## config.mk

```make
export PLATFORM = ihp-sg13g2
export DESIGN_NAME = cv32e40p_alu_arbiter_flat
export DESIGN_NICKNAME = d
export VERILOG_FILES = /design/src/rtl/cv32e40p_alu_arbiter_pkg.sv /design/src/rtl/cv32e40p_alu_arbiter_if.sv /design/src/rtl/cv32e40p_alu_arbiter_rr_picker.sv /design/src/rtl/cv32e40p_alu_arbiter.sv /design/src/flat_wrapper.sv
export SDC_FILE = /design/constraint.sdc
export NUM_CORES = 1
export LEC_CHECK = 0
export BUFFER_PORTS_ARGS = -buffer_cell sg13g2_buf_4
export CAP_MARGIN = 20
export CORE_UTILIZATION = 49
export CTS_CLUSTER_DIAMETER = 150
export DETAILED_ROUTE_END_ITERATION = 10
export MAX_ROUTING_LAYER = Metal4
export PLACE_DENSITY_LB_ADDON = 0.05
export SYNTH_ARGS = -nofsm -noshare
export SYNTH_HDL_FRONTEND = slang
export SYNTH_SLANG_ARGS = --single-unit
export TNS_END_PERCENT = 30
```

## constraint.sdc

```tcl
create_clock -name clk -period 1.33 [get_ports clk]
set_input_delay 0.266 -clock clk [delete_from_list [all_inputs] [get_ports clk]]
set_output_delay 0.266 -clock clk [all_outputs]
set_load 0.05 [all_outputs]
```

## src/rtl/cv32e40p_alu_arbiter_pkg.sv

```systemverilog
// Shared types for the ALU arbiter: the ALU operator encoding of the cv32e40p core
// and the arbiter FSM state.
package cv32e40p_alu_arbiter_pkg;

   localparam int ALU_OP_WIDTH = 7;

   // Encodings match the core's ALU decoder so operators pass through untouched
   typedef enum logic [ALU_OP_WIDTH-1:0] {
      ALU_SLTU = 7'b0000011,
      ALU_AND  = 7'b0010101,
      ALU_ADD  = 7'b0011000,
      ALU_SUB  = 7'b0011001,
      ALU_OR   = 7'b0101110,
      ALU_XOR  = 7'b0101111,
      ALU_DIVU = 7'b0110100,
      ALU_DIV  = 7'b0110101,
      ALU_REMU = 7'b0110110,
      ALU_REM  = 7'b0110111
   } alu_opcode_e;

   typedef enum logic [1:0] {
      ARB_IDLE = 2'd0,
      ARB_BUSY = 2'd1,
      ARB_RESP = 2'd2
   } alu_arb_state_e;

endpackage

```

## src/rtl/cv32e40p_alu_arbiter_if.sv

```systemverilog
// Request/response bundle between the requesters and the ALU arbiter.
// Per-requester fields are packed side by side, requester 0 in the low slice.
interface cv32e40p_alu_arbiter_if
   import cv32e40p_alu_arbiter_pkg::*;
#(
   parameter int NUM_REQ = 2,
   parameter int ID_W    = $clog2(NUM_REQ)
);

   logic [NUM_REQ-1:0]              req_valid_i;
   logic [NUM_REQ-1:0]              req_ready_o;
   logic [NUM_REQ*ALU_OP_WIDTH-1:0] req_op_i;
   logic [NUM_REQ*32-1:0]           req_a_i;
   logic [NUM_REQ*32-1:0]           req_b_i;
   logic [NUM_REQ*32-1:0]           req_c_i;

   logic                            rsp_valid_o;
   logic                            rsp_ready_i;
   logic [ID_W-1:0]                 rsp_id_o;
   logic [31:0]                     rsp_result_o;
   logic                            rsp_cmp_o;
   logic                            rsp_timeout_o;

   modport master (
      output req_valid_i, req_op_i, req_a_i, req_b_i, req_c_i, rsp_ready_i,
      input  req_ready_o, rsp_valid_o, rsp_id_o, rsp_result_o, rsp_cmp_o, rsp_timeout_o
   );

   modport slave (
      input  req_valid_i, req_op_i, req_a_i, req_b_i, req_c_i, rsp_ready_i,
      output req_ready_o, rsp_valid_o, rsp_id_o, rsp_result_o, rsp_cmp_o, rsp_timeout_o
   );

endinterface

```

## src/rtl/cv32e40p_alu_arbiter_rr_picker.sv

```systemverilog
// Combinational round-robin picker: first valid requester after ptr (wrapping),
// returned both one-hot and as an index.
module cv32e40p_alu_arbiter_rr_picker #(
   parameter int NUM_REQ = 2,
   parameter int ID_W    = 1
) (
   input  logic [NUM_REQ-1:0] valid,
   input  logic [ID_W-1:0]    ptr,
   output logic [NUM_REQ-1:0] grant,
   output logic [ID_W-1:0]    idx,
   output logic               gnt_any
);

   logic [ID_W-1:0] cand_s;
   logic            hit_s;

   // Scan ptr+1 .. ptr+NUM_REQ and keep only the first hit
   always_comb begin
      grant   = {NUM_REQ{1'b0}};
      idx     = {ID_W{1'b0}};
      gnt_any = 1'b0;
      cand_s  = {ID_W{1'b0}};
      hit_s   = 1'b0;
      for (int i = 1; i <= NUM_REQ; i++) begin
         cand_s        = ID_W'((int'(ptr) + i) % NUM_REQ);
         hit_s         = ~gnt_any & valid[cand_s];
         grant[cand_s] = grant[cand_s] | hit_s;
         idx           = hit_s ? cand_s : idx;
         gnt_any       = gnt_any | hit_s;
      end
   end

endmodule

```

## src/rtl/cv32e40p_alu_arbiter.sv

```systemverilog
// Shares one cv32e40p ALU between NUM_REQ requesters: round-robin grant, one op in
// flight, operands held until the ALU is ready, watchdog abort, registered response.
module cv32e40p_alu_arbiter
   import cv32e40p_alu_arbiter_pkg::*;
#(
   parameter int NUM_REQ     = 2,
   parameter int TIMEOUT_CYC = 64
) (
   input  logic                    clk,
   input  logic                    rst,
   cv32e40p_alu_arbiter_if.slave   bus,
   output logic                    alu_enable_o,
   output logic [ALU_OP_WIDTH-1:0] alu_operator_o,
   output logic [31:0]             alu_op_a_o,
   output logic [31:0]             alu_op_b_o,
   output logic [31:0]             alu_op_c_o,
   output logic                    alu_ex_ready_o,
   input  logic [31:0]             alu_result_i,
   input  logic                    alu_cmp_i,
   input  logic                    alu_ready_i
);

   localparam int ID_W  = $clog2(NUM_REQ);
   localparam int CNT_W = $clog2(TIMEOUT_CYC);
   localparam logic [CNT_W-1:0] CNT_LAST = CNT_W'(TIMEOUT_CYC - 1);

   alu_arb_state_e          state_r;
   alu_arb_state_e          state_nxt_s;
   logic [ID_W-1:0]         ptr_r;
   logic [ID_W-1:0]         id_r;
   logic [CNT_W-1:0]        cnt_r;
   logic [ALU_OP_WIDTH-1:0] op_r;
   logic [31:0]             a_r;
   logic [31:0]             b_r;
   logic [31:0]             c_r;
   logic [31:0]             result_r;
   logic                    cmp_r;
   logic                    timeout_r;

   logic [NUM_REQ-1:0]      gnt_onehot_s;
   logic [ID_W-1:0]         gnt_idx_s;
   logic                    gnt_any_s;
   logic                    accept_s;
   logic                    done_s;
   logic                    expire_s;

   logic [ALU_OP_WIDTH-1:0] op_arr_s [NUM_REQ];
   logic [31:0]             a_arr_s  [NUM_REQ];
   logic [31:0]             b_arr_s  [NUM_REQ];
   logic [31:0]             c_arr_s  [NUM_REQ];

   for (genvar g = 0; g < NUM_REQ; g++) begin : g_unpack
      assign op_arr_s[g] = bus.req_op_i[g*ALU_OP_WIDTH +: ALU_OP_WIDTH];
      assign a_arr_s[g]  = bus.req_a_i[g*32 +: 32];
      assign b_arr_s[g]  = bus.req_b_i[g*32 +: 32];
      assign c_arr_s[g]  = bus.req_c_i[g*32 +: 32];
   end

   cv32e40p_alu_arbiter_rr_picker #(
      .NUM_REQ (NUM_REQ),
      .ID_W    (ID_W)
   ) u_picker (
      .valid   (bus.req_valid_i),
      .ptr     (ptr_r),
      .grant   (gnt_onehot_s),
      .idx     (gnt_idx_s),
      .gnt_any (gnt_any_s)
   );

   // Next-state and per-cycle event decode
   always_comb begin
      state_nxt_s = state_r;
      accept_s    = 1'b0;
      done_s      = 1'b0;
      expire_s    = 1'b0;
      case (state_r)
         ARB_IDLE: begin
            if (gnt_any_s) begin
               accept_s    = 1'b1;
               state_nxt_s = ARB_BUSY;
            end else begin
               state_nxt_s = ARB_IDLE;
            end
         end
         ARB_BUSY: begin
            if (alu_ready_i) begin
               done_s      = 1'b1;
               state_nxt_s = ARB_RESP;
            end else if (cnt_r == CNT_LAST) begin
               expire_s    = 1'b1;
               state_nxt_s = ARB_RESP;
            end else begin
               state_nxt_s = ARB_BUSY;
            end
         end
         ARB_RESP: begin
            if (bus.rsp_ready_i) begin
               state_nxt_s = ARB_IDLE;
            end else begin
               state_nxt_s = ARB_RESP;
            end
         end
         default: begin
            state_nxt_s = ARB_IDLE;
         end
      endcase
   end

   // State register
   always_ff @(posedge clk) begin
      if (rst) begin
         state_r <= ARB_IDLE;
      end else begin
         state_r <= state_nxt_s;
      end
   end

   // Operation latch, rr pointer, watchdog and response capture
   always_ff @(posedge clk) begin
      if (rst) begin
         ptr_r     <= ID_W'(NUM_REQ - 1);
         id_r      <= {ID_W{1'b0}};
         cnt_r     <= {CNT_W{1'b0}};
         op_r      <= {ALU_OP_WIDTH{1'b0}};
         a_r       <= 32'd0;
         b_r       <= 32'd0;
         c_r       <= 32'd0;
         result_r  <= 32'd0;
         cmp_r     <= 1'b0;
         timeout_r <= 1'b0;
      end else begin
         if (accept_s) begin
            ptr_r <= gnt_idx_s;
            id_r  <= gnt_idx_s;
            cnt_r <= {CNT_W{1'b0}};
            op_r  <= op_arr_s[gnt_idx_s];
            a_r   <= a_arr_s[gnt_idx_s];
            b_r   <= b_arr_s[gnt_idx_s];
            c_r   <= c_arr_s[gnt_idx_s];
         end else if ((state_r == ARB_BUSY) && !done_s && !expire_s) begin
            cnt_r <= cnt_r + CNT_W'(1);
         end
         // An aborted op reports zeros so a stale ALU output can never leak out
         if (done_s) begin
            result_r  <= alu_result_i;
            cmp_r     <= alu_cmp_i;
            timeout_r <= 1'b0;
         end else if (expire_s) begin
            result_r  <= 32'd0;
            cmp_r     <= 1'b0;
            timeout_r <= 1'b1;
         end
      end
   end

   assign bus.req_ready_o   = accept_s ? gnt_onehot_s : {NUM_REQ{1'b0}};

   assign alu_enable_o      = (state_r == ARB_BUSY);
   assign alu_ex_ready_o    = (state_r == ARB_BUSY);
   assign alu_operator_o    = op_r;
   assign alu_op_a_o        = a_r;
   assign alu_op_b_o        = b_r;
   assign alu_op_c_o        = c_r;

   assign bus.rsp_valid_o   = (state_r == ARB_RESP);
   assign bus.rsp_id_o      = id_r;
   assign bus.rsp_result_o  = result_r;
   assign bus.rsp_cmp_o     = cmp_r;
   assign bus.rsp_timeout_o = timeout_r;

endmodule

```

## src/flat_wrapper.sv

```systemverilog
// flat-port wrapper written by rule: the top's interface ports become plain ports
module cv32e40p_alu_arbiter_flat import cv32e40p_alu_arbiter_pkg::*;
#(
   parameter int NUM_REQ     = 2,
   parameter int TIMEOUT_CYC = 64
)
  (clk, rst, alu_enable_o, alu_operator_o, alu_op_a_o, alu_op_b_o, alu_op_c_o, alu_ex_ready_o, alu_result_i, alu_cmp_i, alu_ready_i, bus_req_valid_i, bus_req_op_i, bus_req_a_i, bus_req_b_i, bus_req_c_i, bus_rsp_ready_i, bus_req_ready_o, bus_rsp_valid_o, bus_rsp_id_o, bus_rsp_result_o, bus_rsp_cmp_o, bus_rsp_timeout_o);
  cv32e40p_alu_arbiter_if #(.NUM_REQ(NUM_REQ)) bus_i ();
  input  logic clk;
  input  logic rst;
  output logic alu_enable_o;
  output logic [ALU_OP_WIDTH-1:0] alu_operator_o;
  output logic [31:0] alu_op_a_o;
  output logic [31:0] alu_op_b_o;
  output logic [31:0] alu_op_c_o;
  output logic alu_ex_ready_o;
  input  logic [31:0] alu_result_i;
  input  logic alu_cmp_i;
  input  logic alu_ready_i;
  input wire logic [$bits(bus_i.req_valid_i)-1:0] bus_req_valid_i;
  input wire logic [$bits(bus_i.req_op_i)-1:0] bus_req_op_i;
  input wire logic [$bits(bus_i.req_a_i)-1:0] bus_req_a_i;
  input wire logic [$bits(bus_i.req_b_i)-1:0] bus_req_b_i;
  input wire logic [$bits(bus_i.req_c_i)-1:0] bus_req_c_i;
  input wire logic [$bits(bus_i.rsp_ready_i)-1:0] bus_rsp_ready_i;
  output wire logic [$bits(bus_i.req_ready_o)-1:0] bus_req_ready_o;
  output wire logic [$bits(bus_i.rsp_valid_o)-1:0] bus_rsp_valid_o;
  output wire logic [$bits(bus_i.rsp_id_o)-1:0] bus_rsp_id_o;
  output wire logic [$bits(bus_i.rsp_result_o)-1:0] bus_rsp_result_o;
  output wire logic [$bits(bus_i.rsp_cmp_o)-1:0] bus_rsp_cmp_o;
  output wire logic [$bits(bus_i.rsp_timeout_o)-1:0] bus_rsp_timeout_o;
  assign bus_i.req_valid_i = bus_req_valid_i;
  assign bus_i.req_op_i = bus_req_op_i;
  assign bus_i.req_a_i = bus_req_a_i;
  assign bus_i.req_b_i = bus_req_b_i;
  assign bus_i.req_c_i = bus_req_c_i;
  assign bus_i.rsp_ready_i = bus_rsp_ready_i;
  assign bus_req_ready_o = bus_i.req_ready_o;
  assign bus_rsp_valid_o = bus_i.rsp_valid_o;
  assign bus_rsp_id_o = bus_i.rsp_id_o;
  assign bus_rsp_result_o = bus_i.rsp_result_o;
  assign bus_rsp_cmp_o = bus_i.rsp_cmp_o;
  assign bus_rsp_timeout_o = bus_i.rsp_timeout_o;
  cv32e40p_alu_arbiter #(.NUM_REQ(NUM_REQ), .TIMEOUT_CYC(TIMEOUT_CYC)) u_core (.clk(clk), .rst(rst), .bus(bus_i), .alu_enable_o(alu_enable_o), .alu_operator_o(alu_operator_o), .alu_op_a_o(alu_op_a_o), .alu_op_b_o(alu_op_b_o), .alu_op_c_o(alu_op_c_o), .alu_ex_ready_o(alu_ex_ready_o), .alu_result_i(alu_result_i), .alu_cmp_i(alu_cmp_i), .alu_ready_i(alu_ready_i));
endmodule
```

==> results of run 1 <==
Yosys cell counts, types with 3 or more instances:
cell type / n / area share
nor2b_1: 3 / 0.0020
buf_2: 14 / 0.0093
o21ai_1: 37 / 0.025
buf_4: 10 / 0.011
a21o_1: 104 / 0.097
buf_1: 7 / 0.0037
and2_1: 109 / 0.073
a21oi_1: 38 / 0.025
nor3_1: 4 / 0.0027
buf_8: 21 / 0.036
nand2_1: 39 / 0.021
mux2_1: 104 / 0.14
nor2_2: 3 / 0.0024
dfrbpq_1: 147 / 0.53
inv_1: 4 / 0.0016
nor2_1: 4 / 0.0021
power by group:
group / internal (uW) / switching, uW
Sequential: 6510 / 141
Clock: 3590 / 1570
Combinational: 1250 / 1390
Total: 11400 / 3090
repair_timing:
action / CTS / global route
setup endpoints to repair: 9 / 11
pin swaps: 1 / 2
setup buffers: 1 / 2
endpoints found under the hold margin: 0 / 0
gates resized for setup: 1 / 3
through the flow:
step / power [uW] / util / std cells
4_1_cts: 14500 / 0.812 / 1295
3_3_place_gp: 9270 / 0.751 / 1224
5_1_grt: 14900 / 0.813 / 1297
3_5_place_dp: 9310 / 0.753 / 1232
2_1_floorplan: 8180 / - / 814
6_report: 14400 / 0.813 / 1297
worst min-delay path: cells and delay by family:
kind | cells | cell delay (ns)
AO/OA/AOI/OAI | 1 | 0.05
buffers and inverters | 1 | 0.06
AND/OR/NAND/NOR | 1 | 0.03
cell families (layout without fill, tap and decap cells):
family	after synthesis	after routing
buffers and inverters	58	541
other	1	147
flip-flops	147	147
AO/OA/AOI/OAI	182	182
AND/OR/NAND/NOR	176	176
multiplexers	104	104
cell usage in the layout, fill, tap and decap left out, types with 2 or more instances in the layout:
master,instances
a21oi_2,2
nand4_1,2
nor3_1,4
and4_1,2
nand2b_2,2
nand2_1,39
dfrbpq_1,147
buf_8,47
tiehi,147
mux2_1,104
or2_1,2
nor2_1,4
nor2_2,3
a21oi_1,38
and2_1,109
inv_1,17
nor2b_1,3
buf_4,389
buf_16,17
a21o_1,104
buf_1,49
o21ai_1,37
buf_2,21
sequential cells by signal, summed over array words and instances, names as in the netlist:
| register | count |
|---|---|
| u_core.alu_op_b_o | 32 |
| u_core.bus.rsp_id_o | 1 |
| u_core.bus.rsp_result_o | 32 |
| u_core.ptr_r | 1 |
| u_core.alu_op_a_o | 32 |
| u_core.cnt_r | 6 |
| u_core.bus.rsp_cmp_o | 1 |
| u_core.bus.rsp_timeout_o | 1 |
| u_core.alu_operator_o | 7 |
| u_core.alu_op_c_o | 32 |
| u_core.state_r | 2 |
how the worst max path moves through the flow:
stage                                          to  depth (start not counted)                    startpoint
6_report                       bus_req_ready_o[0]                          4  u_core.state_r[1]$_SDFF_PP0_
3_5_place_dp   u_core.alu_op_c_o[17]$_SDFFE_PP0P_                          9            bus_req_valid_i[1]
2_1_floorplan                  bus_req_ready_o[0]                          6            bus_req_valid_i[1]
3_3_place_gp   u_core.alu_op_c_o[29]$_SDFFE_PP0P_                          7            bus_req_valid_i[1]
4_1_cts                        bus_req_ready_o[0]                          4  u_core.state_r[0]$_SDFF_PP0_
5_1_grt                        bus_req_ready_o[0]                          4  u_core.state_r[1]$_SDFF_PP0_
final cells by class:
class / count / area [um^2]
flip-flops and latches: 147 / 7200
inverters: 5 / 32.7
multi-input cells: 462 / 5500
clock buffers: 49 / 1500
fillers: 1031 / 5050
repair buffers: 474 / 6570
clock inverters: 13 / 70.8
tie cells: 147 / 1070
layer usage:
layer | up-vias | track usage | routed length [um]
Metal1 | 3532 | - | -
Metal3 | 61 | 0.192 | 16700
Metal4 | 0 | 0 | 325
Metal5 | - | - | 0
Metal2 | 2994 | 0.304 | 20100
==> summary.md, run 1 <==
| Metric | Value |
|---|---|
| Status | `complete, but fails checks` |
| Failing checks | `max-fanout violations` |
| Post-Route WL | `37.1 mm` |
| Pre-CTS WS | `-0.266 ns` |
| Mapped Cells | `668` |
| Critical Path Max Stage Delay | `0.19 ns` |
| R2R Path Start | `u_core.ptr_r$_SDFFE_PP1P_` |
| P_leak | `0.542 uW` |
| Hold path cells | `3` |
| N_diodes | `0` |
| First-pass GRT wire length | `55.3 mm` |
| N_taps | `0` |
| Peak supply drop | `8.92 mV` |
| Wirelength per Cell | `28.6 um` |
| Placeable Area | `0.0270 mm^2` |
| Post-synthesis xor/xnor area fraction | `0` |
| Post-route minimum period | `1.28 ns` |
| Worst-Margin Slew | `0.311 ns` |
| Hold crit path type | `input port to flop` |
| Hold_ws | `0.0689 ns` |
| CTS H-tree lvls | `5` |
| Nets@finish | `1531` |
| Port bufs | `387` |
| Vias in the first global route | `7384` |
| Vias per cell | `5.08` |
| Chip height | `202 um` |
| Site row count | `43` |
| Hold path start | `alu_result_i[30]` |
| Initial antenna violation count | `0` |
| Design Area, Final | `0.0219 mm^2` |
| Clock-pin slew on the worst setup and hold paths | `0.03 ns` |
| Clock Sinks | `147` |
| Largest net degree at the start of global routing | `17` |
| Hold-fix buffers, CTS | `0` |
| Post-detailed-route count of antenna-violating nets | `0` |
| Setup TNS | `0 ns` |
| Congestion Overflow GR | `0` |
| Setup violators final | `0` |
| Crit path kind | `flop to primary output` |
| DP Wirelength | `30.8 mm` |
| WP buf/inv | `1` |
| Syn Area/Cell | `20.4 um^2` |
| Share of cells above drive strength 1 | `0.373` |
| PD cells | `658 mW/mm^2` |
| Root Buffer | `buf_8` |
| Rel. slew slack | `0.876` |
| DRT Pass-1 Iters | `4` |
| Pins over their slew limit | `0` |
| GP Congestion | `0.783` |
| Initial core utilization | `0.504` |
| Startpoint types | `flop` |
| Die Wd | `202 um` |
| Crit share post-route | `0.966` |
| Crit Path Max Fanout | `5` |
| Final WS setup | `0.0450 ns` |
| R2R setup slack | `0.09 ns` |
| FF-to-FF path depth | `7` |
| Top_reg_cell synth | `dfrbpq_1` |
| Vias | `6587` |
| Critical-path top delay cell | `dfrbpq_1` |
| # IOs | `388` |
| GRT Overall Usage | `0.168` |
| Placed cell areas | `0.0203 mm^2` |
| Netlist cell types | `31` |
| Worst endpoint required time | `1.06 ns` |
| Reg2reg end | `u_core.alu_op_c_o[17]$_SDFFE_PP0P_` |
| CP top delay family | `simple AND/OR/NAND/NOR gates` |
| Max clock buf depth | `3` |
| Warnings, synthesis | `1` |
| Worst Clk Skew | `0.00583 ns` |
| Cell area after synthesis | `0.0136 mm^2` |
| Area share of and/or/nand/nor cells after synthesis | `0.115` |
| Die area | `0.0406 mm^2` |
| Arr. time, crit path | `1.02 ns` |
| Crit-path cells | `nor2_2 > nand2_1 > nor2_1 > buf_4` |
| Latest clock arrival within the worst-skew pair | `0.37 ns` |
| Max_cap viols | `0` |
| Pins over their fanout limit | `1` |
| CTS tree | `built` |
| Num CTS Buffers | `49` |
| Largest family of logic cells by synthesized area | `compound AO/OA/AOI/OAI gates` |
| Unrepaired setup endpoints after global routing | `true` |
| Max frequency | `778 MHz` |
| DRT iter0 DRCs | `309` |
| Mux cell area share after synthesis | `0.139` |
| Yosys reg bits | `147` |
| Seq/Total Area, Yosys | `0.529` |
| DRC viols | `0` |
| Final hold violation count | `0` |
| Layout area overhead | `61.4%` |
| WHS Endpoint | `u_core.bus.rsp_result_o[30]$_SDFFE_PP0P_` |
| CP Capture Type | `primary output` |
| Compound-Gate Fraction of Synth Area | `0.150` |
Note: power is estimated with default switching activity, not from simulation.
==> run 2: changes to the inputs <==
--- a/config.mk
+++ b/config.mk
@@ -8,5 +8,7 @@
 export BUFFER_PORTS_ARGS = -buffer_cell sg13g2_buf_4
 export CAP_MARGIN = 20
-export CORE_UTILIZATION = 49
+export CELL_PAD_IN_SITES_DETAIL_PLACEMENT = 1
+export CELL_PAD_IN_SITES_GLOBAL_PLACEMENT = 1
+export CORE_UTILIZATION = 38
 export CTS_CLUSTER_DIAMETER = 150
 export DETAILED_ROUTE_END_ITERATION = 10
==> constraint.sdc (replaced) <==
create_clock -name clk -period 1.33 [get_ports clk]
set_input_delay 0.133 -clock clk [delete_from_list [all_inputs] [get_ports clk]]
set_output_delay 0.133 -clock clk [all_outputs]
set_load 0.05 [all_outputs]
==> summary.md, run 2 (synthesis gave the netlist of run 1 again) <==
| Metric | Value |
|---|---|
| Finished Layout Cells | `1322 (was 1297)` |
| Latest clock arrival within the worst-skew pair | `0.37 ns (about the same)` |
| GP Congestion | `0.767 (was 0.783)` |
| DRT iter0 DRCs | `230 (was 309)` |
| Crit share post-route | `0.931 (was 0.966)` |
| CP Capture Type | `primary output (unchanged)` |
| Wirelength per Cell | `30.6 um (was 28.6 um)` |
| Vias per cell | `4.97 (was 5.08)` |
| Failing checks | `max-fanout violations (unchanged)` |
| Post-route minimum period | `1.24 ns (was 1.28 ns)` |
| Vias | `6575 (was 6587)` |
| Largest net degree at the start of global routing | `17 (unchanged)` |
| Setup violators final | `0 (unchanged)` |
| Pins over their slew limit | `0 (unchanged)` |
| Root Buffer | `buf_8 (unchanged)` |
| Max frequency | `808 MHz (was 778 MHz)` |
| Startpoint types | `flop (unchanged)` |
| Hold path start | `bus_req_valid_i[0] (was alu_result_i[30])` |
| N_taps | `0 (unchanged)` |
| Most common cell after layout, fill and taps aside | `buf_4 (unchanged)` |
| Post-Route WL | `40.5 mm (was 37.1 mm)` |
| Placeable Area | `0.0349 mm^2 (was 0.0270 mm^2)` |
| Power Total | `14500 uW (was 14400 uW)` |
| Site row count | `49 (was 43)` |
| Worst-Margin Slew | `0.287 ns (was 0.311 ns)` |
| Pins over their fanout limit | `1 (unchanged)` |
| DP Wirelength | `32.5 mm (was 30.8 mm)` |
| R2R Path Start | `u_core.cnt_r[0]$_SDFFE_PP0P_ (was u_core.ptr_r$_SDFFE_PP1P_)` |
| Reg2reg end | `u_core.bus.rsp_result_o[24]$_SDFFE_PP0P_ (was u_core.alu_op_c_o[17]$_SDFFE_PP0P_)` |
| Max_cap viols | `0 (unchanged)` |
| # resized after CTS | `0 (was 1)` |
| DP Cell Count | `1227 (was 1232)` |
| Worst Clk Skew | `0.00571 ns (was 0.00583 ns)` |
| Layout area overhead | `64.2% (was 61.4%)` |
| DRT Pass-1 Iters | `4 (unchanged)` |
| Peak supply drop | `10.1 mV (was 8.92 mV)` |
| Initial antenna violation count | `0 (unchanged)` |
| Num CTS Buffers | `49 (unchanged)` |
| Hold_ws | `0.0490 ns (was 0.0689 ns)` |
| CTS H-tree lvls | `5 (unchanged)` |
| Worst endpoint required time | `1.20 ns (was 1.06 ns)` |
| Post-detailed-route count of antenna-violating nets | `0 (unchanged)` |
| Rel. slew slack | `0.885 (was 0.876)` |
| Arr. time, crit path | `1.10 ns (was 1.02 ns)` |
| FF-to-FF path depth | `6 (was 7)` |
| Die Wd | `224 um (was 202 um)` |
| DRC viols | `0 (unchanged)` |
| Crit path kind | `flop to primary output (unchanged)` |
| Nets@finish | `1556 (was 1531)` |
| Most frequent cells in the layout | `buf_4, dfrbpq_1, tiehi (unchanged)` |
| Clock-pin slew on the worst setup and hold paths | `0.02 ns (was 0.03 ns)` |
| First-pass GRT wire length | `59.7 mm (was 55.3 mm)` |
| Max clock buf depth | `3 (unchanged)` |
| Hold crit path type | `input port to flop (unchanged)` |
| Setup TNS | `0 ns (unchanged)` |
| P_leak | `0.884 uW (was 0.542 uW)` |
| Hold path cells | `4 (was 3)` |
| Unrepaired setup endpoints after global routing | `false (was true)` |
| Congestion Overflow GR | `0 (unchanged)` |
| Crit Path Max Fanout | `8 (was 5)` |
| Share of cells above drive strength 1 | `0.359 (was 0.373)` |
| Vias in the first global route | `7593 (was 7384)` |
| PD cells | `650 mW/mm^2 (was 658 mW/mm^2)` |
| # IOs | `388 (unchanged)` |
| Final hold violation count | `0 (unchanged)` |
| Post-layout util | `0.639 (was 0.813)` |
| Die area | `0.0503 mm^2 (was 0.0406 mm^2)` |
| GRT Overall Usage | `0.146 (was 0.168)` |
| Status | `complete, but fails checks (unchanged)` |
| Initial core utilization | `0.389 (was 0.504)` |
| Clock Sinks | `147 (unchanged)` |
| CTS tree | `built (unchanged)` |
| WHS Endpoint | `u_core.ptr_r$_SDFFE_PP1P_ (was u_core.bus.rsp_result_o[30]$_SDFFE_PP0P_)` |
| N_diodes | `0 (unchanged)` |
| R2R setup slack | `0.13 ns (was 0.09 ns)` |
| Chip height | `224 um (was 202 um)` |
| Port bufs | `387 (unchanged)` |
## run 2: cell types whose count changed in the layout (fill, tap and decap cells not counted)
cell,change
buf_8,-3
buf_1,+1
nand2b_1,+1
buf_4,+1
nand2b_2,-1
buf_2,-6
buf_16,-1
dlygate4sd3_1,+33
## run 2: cell type report
class / count / area (um^2)
fillers: 2127 / 12600
flip-flops and latches: 147 / 7200
repair buffers: 499 / 6960
multi-input cells: 462 / 5500
clock buffers: 49 / 1500
tie cells: 147 / 1070
clock inverters: 13 / 70.8
inverters: 5 / 32.7
## run 2: power by group
part | internal, uW | total (uW) | switching (uW)
registers | 6510 | 6650 | 145
logic | 1280 | 2680 | 1400
clock network | 3590 | 5190 | 1600
total | 11400 | 14500 | 3150
## run 2: per-stage QoR
step	instance area, um^2	setup slack (ns)
after floorplan	14700	0.317
after global placement	20200	0.166
after detailed placement	20200	0.0920
after CTS	22300	0.0594
after global routing	22300	0.0106
final	22300	0.0920
## run 2: worst max-delay path by stage
stage          slack, ns  depth (start not counted)                                        to                          from
2_1_floorplan       0.32                          6          u_core.bus.rsp_id_o$_SDFFE_PP0P_     u_core.ptr_r$_SDFFE_PP1P_
3_3_place_gp        0.17                          7        u_core.alu_op_c_o[26]$_SDFFE_PP0P_            bus_req_valid_i[1]
3_5_place_dp        0.09                          7         u_core.alu_op_c_o[7]$_SDFFE_PP0P_            bus_req_valid_i[0]
4_1_cts             0.06                          4                        bus_req_ready_o[1]     u_core.ptr_r$_SDFFE_PP1P_
5_1_grt             0.01                          6  u_core.bus.rsp_result_o[24]$_SDFFE_PP0P_  u_core.cnt_r[4]$_SDFFE_PP0P_
6_report            0.09                          4                        bus_req_ready_o[1]     u_core.ptr_r$_SDFFE_PP1P_
## run 2: routing by layer
metal   part of all wire  track usage  vias to the layer above  wire length (um)
Metal5                 0            -                        -                 0
Metal4            0.0086            0                        0               350
Metal3              0.46        0.174                       49             18800
Metal2              0.53        0.257                     2953             21400
Metal1                 -            -                     3573                 -
## run 2: critical path, stage by stage (launching register included)
cell	delay [ns]
dfrbpq_1	0.20
a21oi_2	0.10
buf_2	0.16
and2_1	0.14
buf_4	0.14
## run 2: what timing repair did
| item | in CTS | in global routing |
|---|---|---|
| endpoints found under the hold margin | 33 | 0 |
| hold buffers | 33 | 0 |
| setup buffers | 0 | 0 |
==> run 3: changes to the inputs <==
SETUP_SLACK_MARGIN = 0.1   (was not set)
==> summary.md, run 3 (synthesis gave the netlist of run 1 again) <==
| Metric | Value |
|---|---|
| Status | `complete, but fails checks (unchanged)` |
| Failing checks | `max-fanout violations (unchanged)` |
| CTS H-tree lvls | `5 (unchanged)` |
| Post-route minimum period | `1.19 ns (was 1.24 ns)` |
| Setup violators final | `0 (unchanged)` |
| Placeable Area | `0.0349 mm^2 (unchanged)` |
| Pins over their slew limit | `0 (unchanged)` |
| Chip height | `224 um (unchanged)` |
| N_taps | `0 (unchanged)` |
| Initial core utilization | `0.389 (unchanged)` |
| Peak supply drop | `10.5 mV (was 10.1 mV)` |
| GP Congestion | `0.767 (unchanged)` |
| Clock-pin slew on the worst setup and hold paths | `0.03 ns (was 0.02 ns)` |
| Clock share of power | `0.358 (about the same)` |
| Worst-Margin Slew | `0.240 ns (was 0.287 ns)` |
| Metal3 Wirelength | `18.7 mm (was 18.8 mm)` |
| Pre-CTS WS | `0.0920 ns (unchanged)` |
| Most frequent cells in the layout | `buf_4, dfrbpq_1, tiehi (unchanged)` |
| Worst endpoint required time | `1.20 ns (about the same)` |
| Unrepaired setup endpoints after global routing | `true (was false)` |
| Final hold violation count | `0 (unchanged)` |
| Fill count | `2125 (was 2127)` |
| Crit-path cells | `a21oi_2 > buf_8 > and2_1 > buf_4 (was a21oi_2 > buf_2 > and2_1 > buf_4)` |
| Gate power share | `0.185 (was 0.184)` |
| Metal4 WL post-DR | `307 um (was 350 um)` |
| CP Capture Type | `primary output (unchanged)` |
| Arr. time, crit path | `1.06 ns (was 1.10 ns)` |
| Num CTS Buffers | `49 (unchanged)` |
| DP Cell Count | `1227 (unchanged)` |
| Final WS setup | `0.137 ns (was 0.0920 ns)` |
| # IOs | `388 (unchanged)` |
| DR top layer | `Metal4 (unchanged)` |
| Setup TNS | `0 ns (unchanged)` |
| Sw frac | `0.217 (about the same)` |
| CTS tree | `built (unchanged)` |
| Vias per cell | `4.97 (about the same)` |
| Worst Clk Skew | `0.00552 ns (was 0.00571 ns)` |
| Critical-path top delay cell | `dfrbpq_1 (unchanged)` |
| Int Power | `11400 uW (about the same)` |
| DRT Pass-1 Iters | `4 (unchanged)` |
| Pins over their fanout limit | `1 (unchanged)` |
| Crit Path Max Fanout | `8 (unchanged)` |
| Die Wd | `224 um (unchanged)` |
| Critical Path Max Stage Delay | `0.20 ns (about the same)` |
| Rel. slew slack | `0.904 (was 0.885)` |
| WP buf/inv | `2 (unchanged)` |
| Most common cell after layout, fill and taps aside | `buf_4 (unchanged)` |
| Max_cap viols | `0 (unchanged)` |
| GRT Overall Usage | `0.146 (about the same)` |
| Latest clock arrival within the worst-skew pair | `0.37 ns (about the same)` |
| CP top delay family | `buffers and inverters (unchanged)` |
| Nets@finish | `1557 (was 1556)` |
| Root Buffer | `buf_8 (unchanged)` |
| Layout area overhead | `64.4% (was 64.2%)` |
| Vias in the first global route | `7596 (was 7593)` |
| Post-detailed-route count of antenna-violating nets | `0 (unchanged)` |
| Metal2 WL | `21.4 mm (about the same)` |
| P_leak | `0.882 uW (was 0.884 uW)` |
| Power Total | `14500 uW (about the same)` |
| Hold_ws | `0.0332 ns (was 0.0490 ns)` |
| Largest net degree at the start of global routing | `17 (unchanged)` |
| Finished Layout Cells | `1323 (was 1322)` |
| Clock Sinks | `147 (unchanged)` |
| Initial antenna violation count | `0 (unchanged)` |
| Crit path kind | `flop to primary output (unchanged)` |
| DRT iter0 DRCs | `216 (was 230)` |
| First-pass GRT wire length | `59.7 mm (about the same)` |
| Share of cells above drive strength 1 | `0.360 (was 0.359)` |
| Net Sw Power | `3150 uW (about the same)` |
| Congestion Overflow GR | `0 (unchanged)` |
| Vias | `6573 (was 6575)` |
| Hold crit path type | `input port to flop (unchanged)` |
| Max frequency | `838 MHz (was 808 MHz)` |
| Sequential power share | `0.458 (about the same)` |
| Post-Route WL | `40.5 mm (about the same)` |
| Die area | `0.0503 mm^2 (unchanged)` |
| PD cells | `650 mW/mm^2 (about the same)` |
| Startpoint types | `flop (unchanged)` |
| N_diodes | `0 (unchanged)` |
| Site row count | `49 (unchanged)` |
| Crit share post-route | `0.897 (was 0.931)` |
| DRC viols | `0 (unchanged)` |
| Wirelength per Cell | `30.6 um (about the same)` |
| DP Wirelength | `32.5 mm (unchanged)` |
| Port bufs | `387 (unchanged)` |
| Max clock buf depth | `3 (unchanged)` |
run 3: changes by cell type in the layout (fill, tap and decap cells not counted):
| cell | change |
|---|---|
| a21oi_1 | -1 |
| buf_1 | +1 |
| buf_2 | -1 |
| buf_8 | +1 |
| nor3_2 | +1 |
| a21oi_2 | +1 |
| nor3_1 | -1 |
run 3: per-stage QoR:
step                      utilization  cell area, um^2
after floorplan                     -            14700
after global routing            0.640            22400
after detailed placement        0.579            20200
after global placement          0.579            20200
final                           0.640            22400
after CTS                       0.640            22300
run 3: timing repair:
action                                 in CTS  in global routing
endpoints found under the hold margin      33                  0
pin swaps                                   0                  1
hold buffers                               33                  0
setup buffers                               0                  1
setup endpoints to repair                   1                 41
gates resized for setup                     2                  2
run 3: layout make-up:
class                           instances  area, um^2  share of cell area
Tie cell                              147        1070              0.0477
Inverter                                5        32.7             0.00146
Clock buffer                           49        1500              0.0673
Timing Repair Buffer                  500        6980               0.312
Clock inverter                         13        70.8             0.00316
Multi-Input combinational cell        462        5510               0.246
Sequential cell                       147        7200               0.322
run 3: final timing paths:
kind,start,end,slack [ns],cells past startpoint
worst max register to register,u_core.state_r[1]$_SDFF_PP0_,u_core.bus.rsp_result_o[1]$_SDFFE_PP0P_,0.17,5
worst min-delay path,rst,u_core.state_r[0]$_SDFF_PP0_,0.03,3
worst max-delay path,u_core.ptr_r$_SDFFE_PP1P_,bus_req_ready_o[1],0.14,4
worst min register to register,u_core.cnt_r[5]$_SDFFE_PP0P_,u_core.cnt_r[5]$_SDFFE_PP0P_,0.31,2
run 3: per-layer routing:
metal   GRT usage  up-vias
Metal5          -        -
Metal4          0        0
Metal3      0.174       43
Metal2      0.257     2955
Metal1          -     3575
run 3: worst register-to-register path: stages, from the launching register on:
cell and delay (ns):
dfrbpq_1 0.21, nand2b_1 0.13, buf_1 0.20, buf_1 0.24, o21ai_1 0.13, a21oi_1 0.12
run 3: power groups by stage:
stage               Sequential (uW)  Clock (uW)  Combinational, uW
floorplan                      7290           0                893
global placement               6690           0               2590
detailed placement             6700           0               2610
CTS                            6660        5260               2690
global route                   6680        5500               2840
finish                         6650        5200               2680
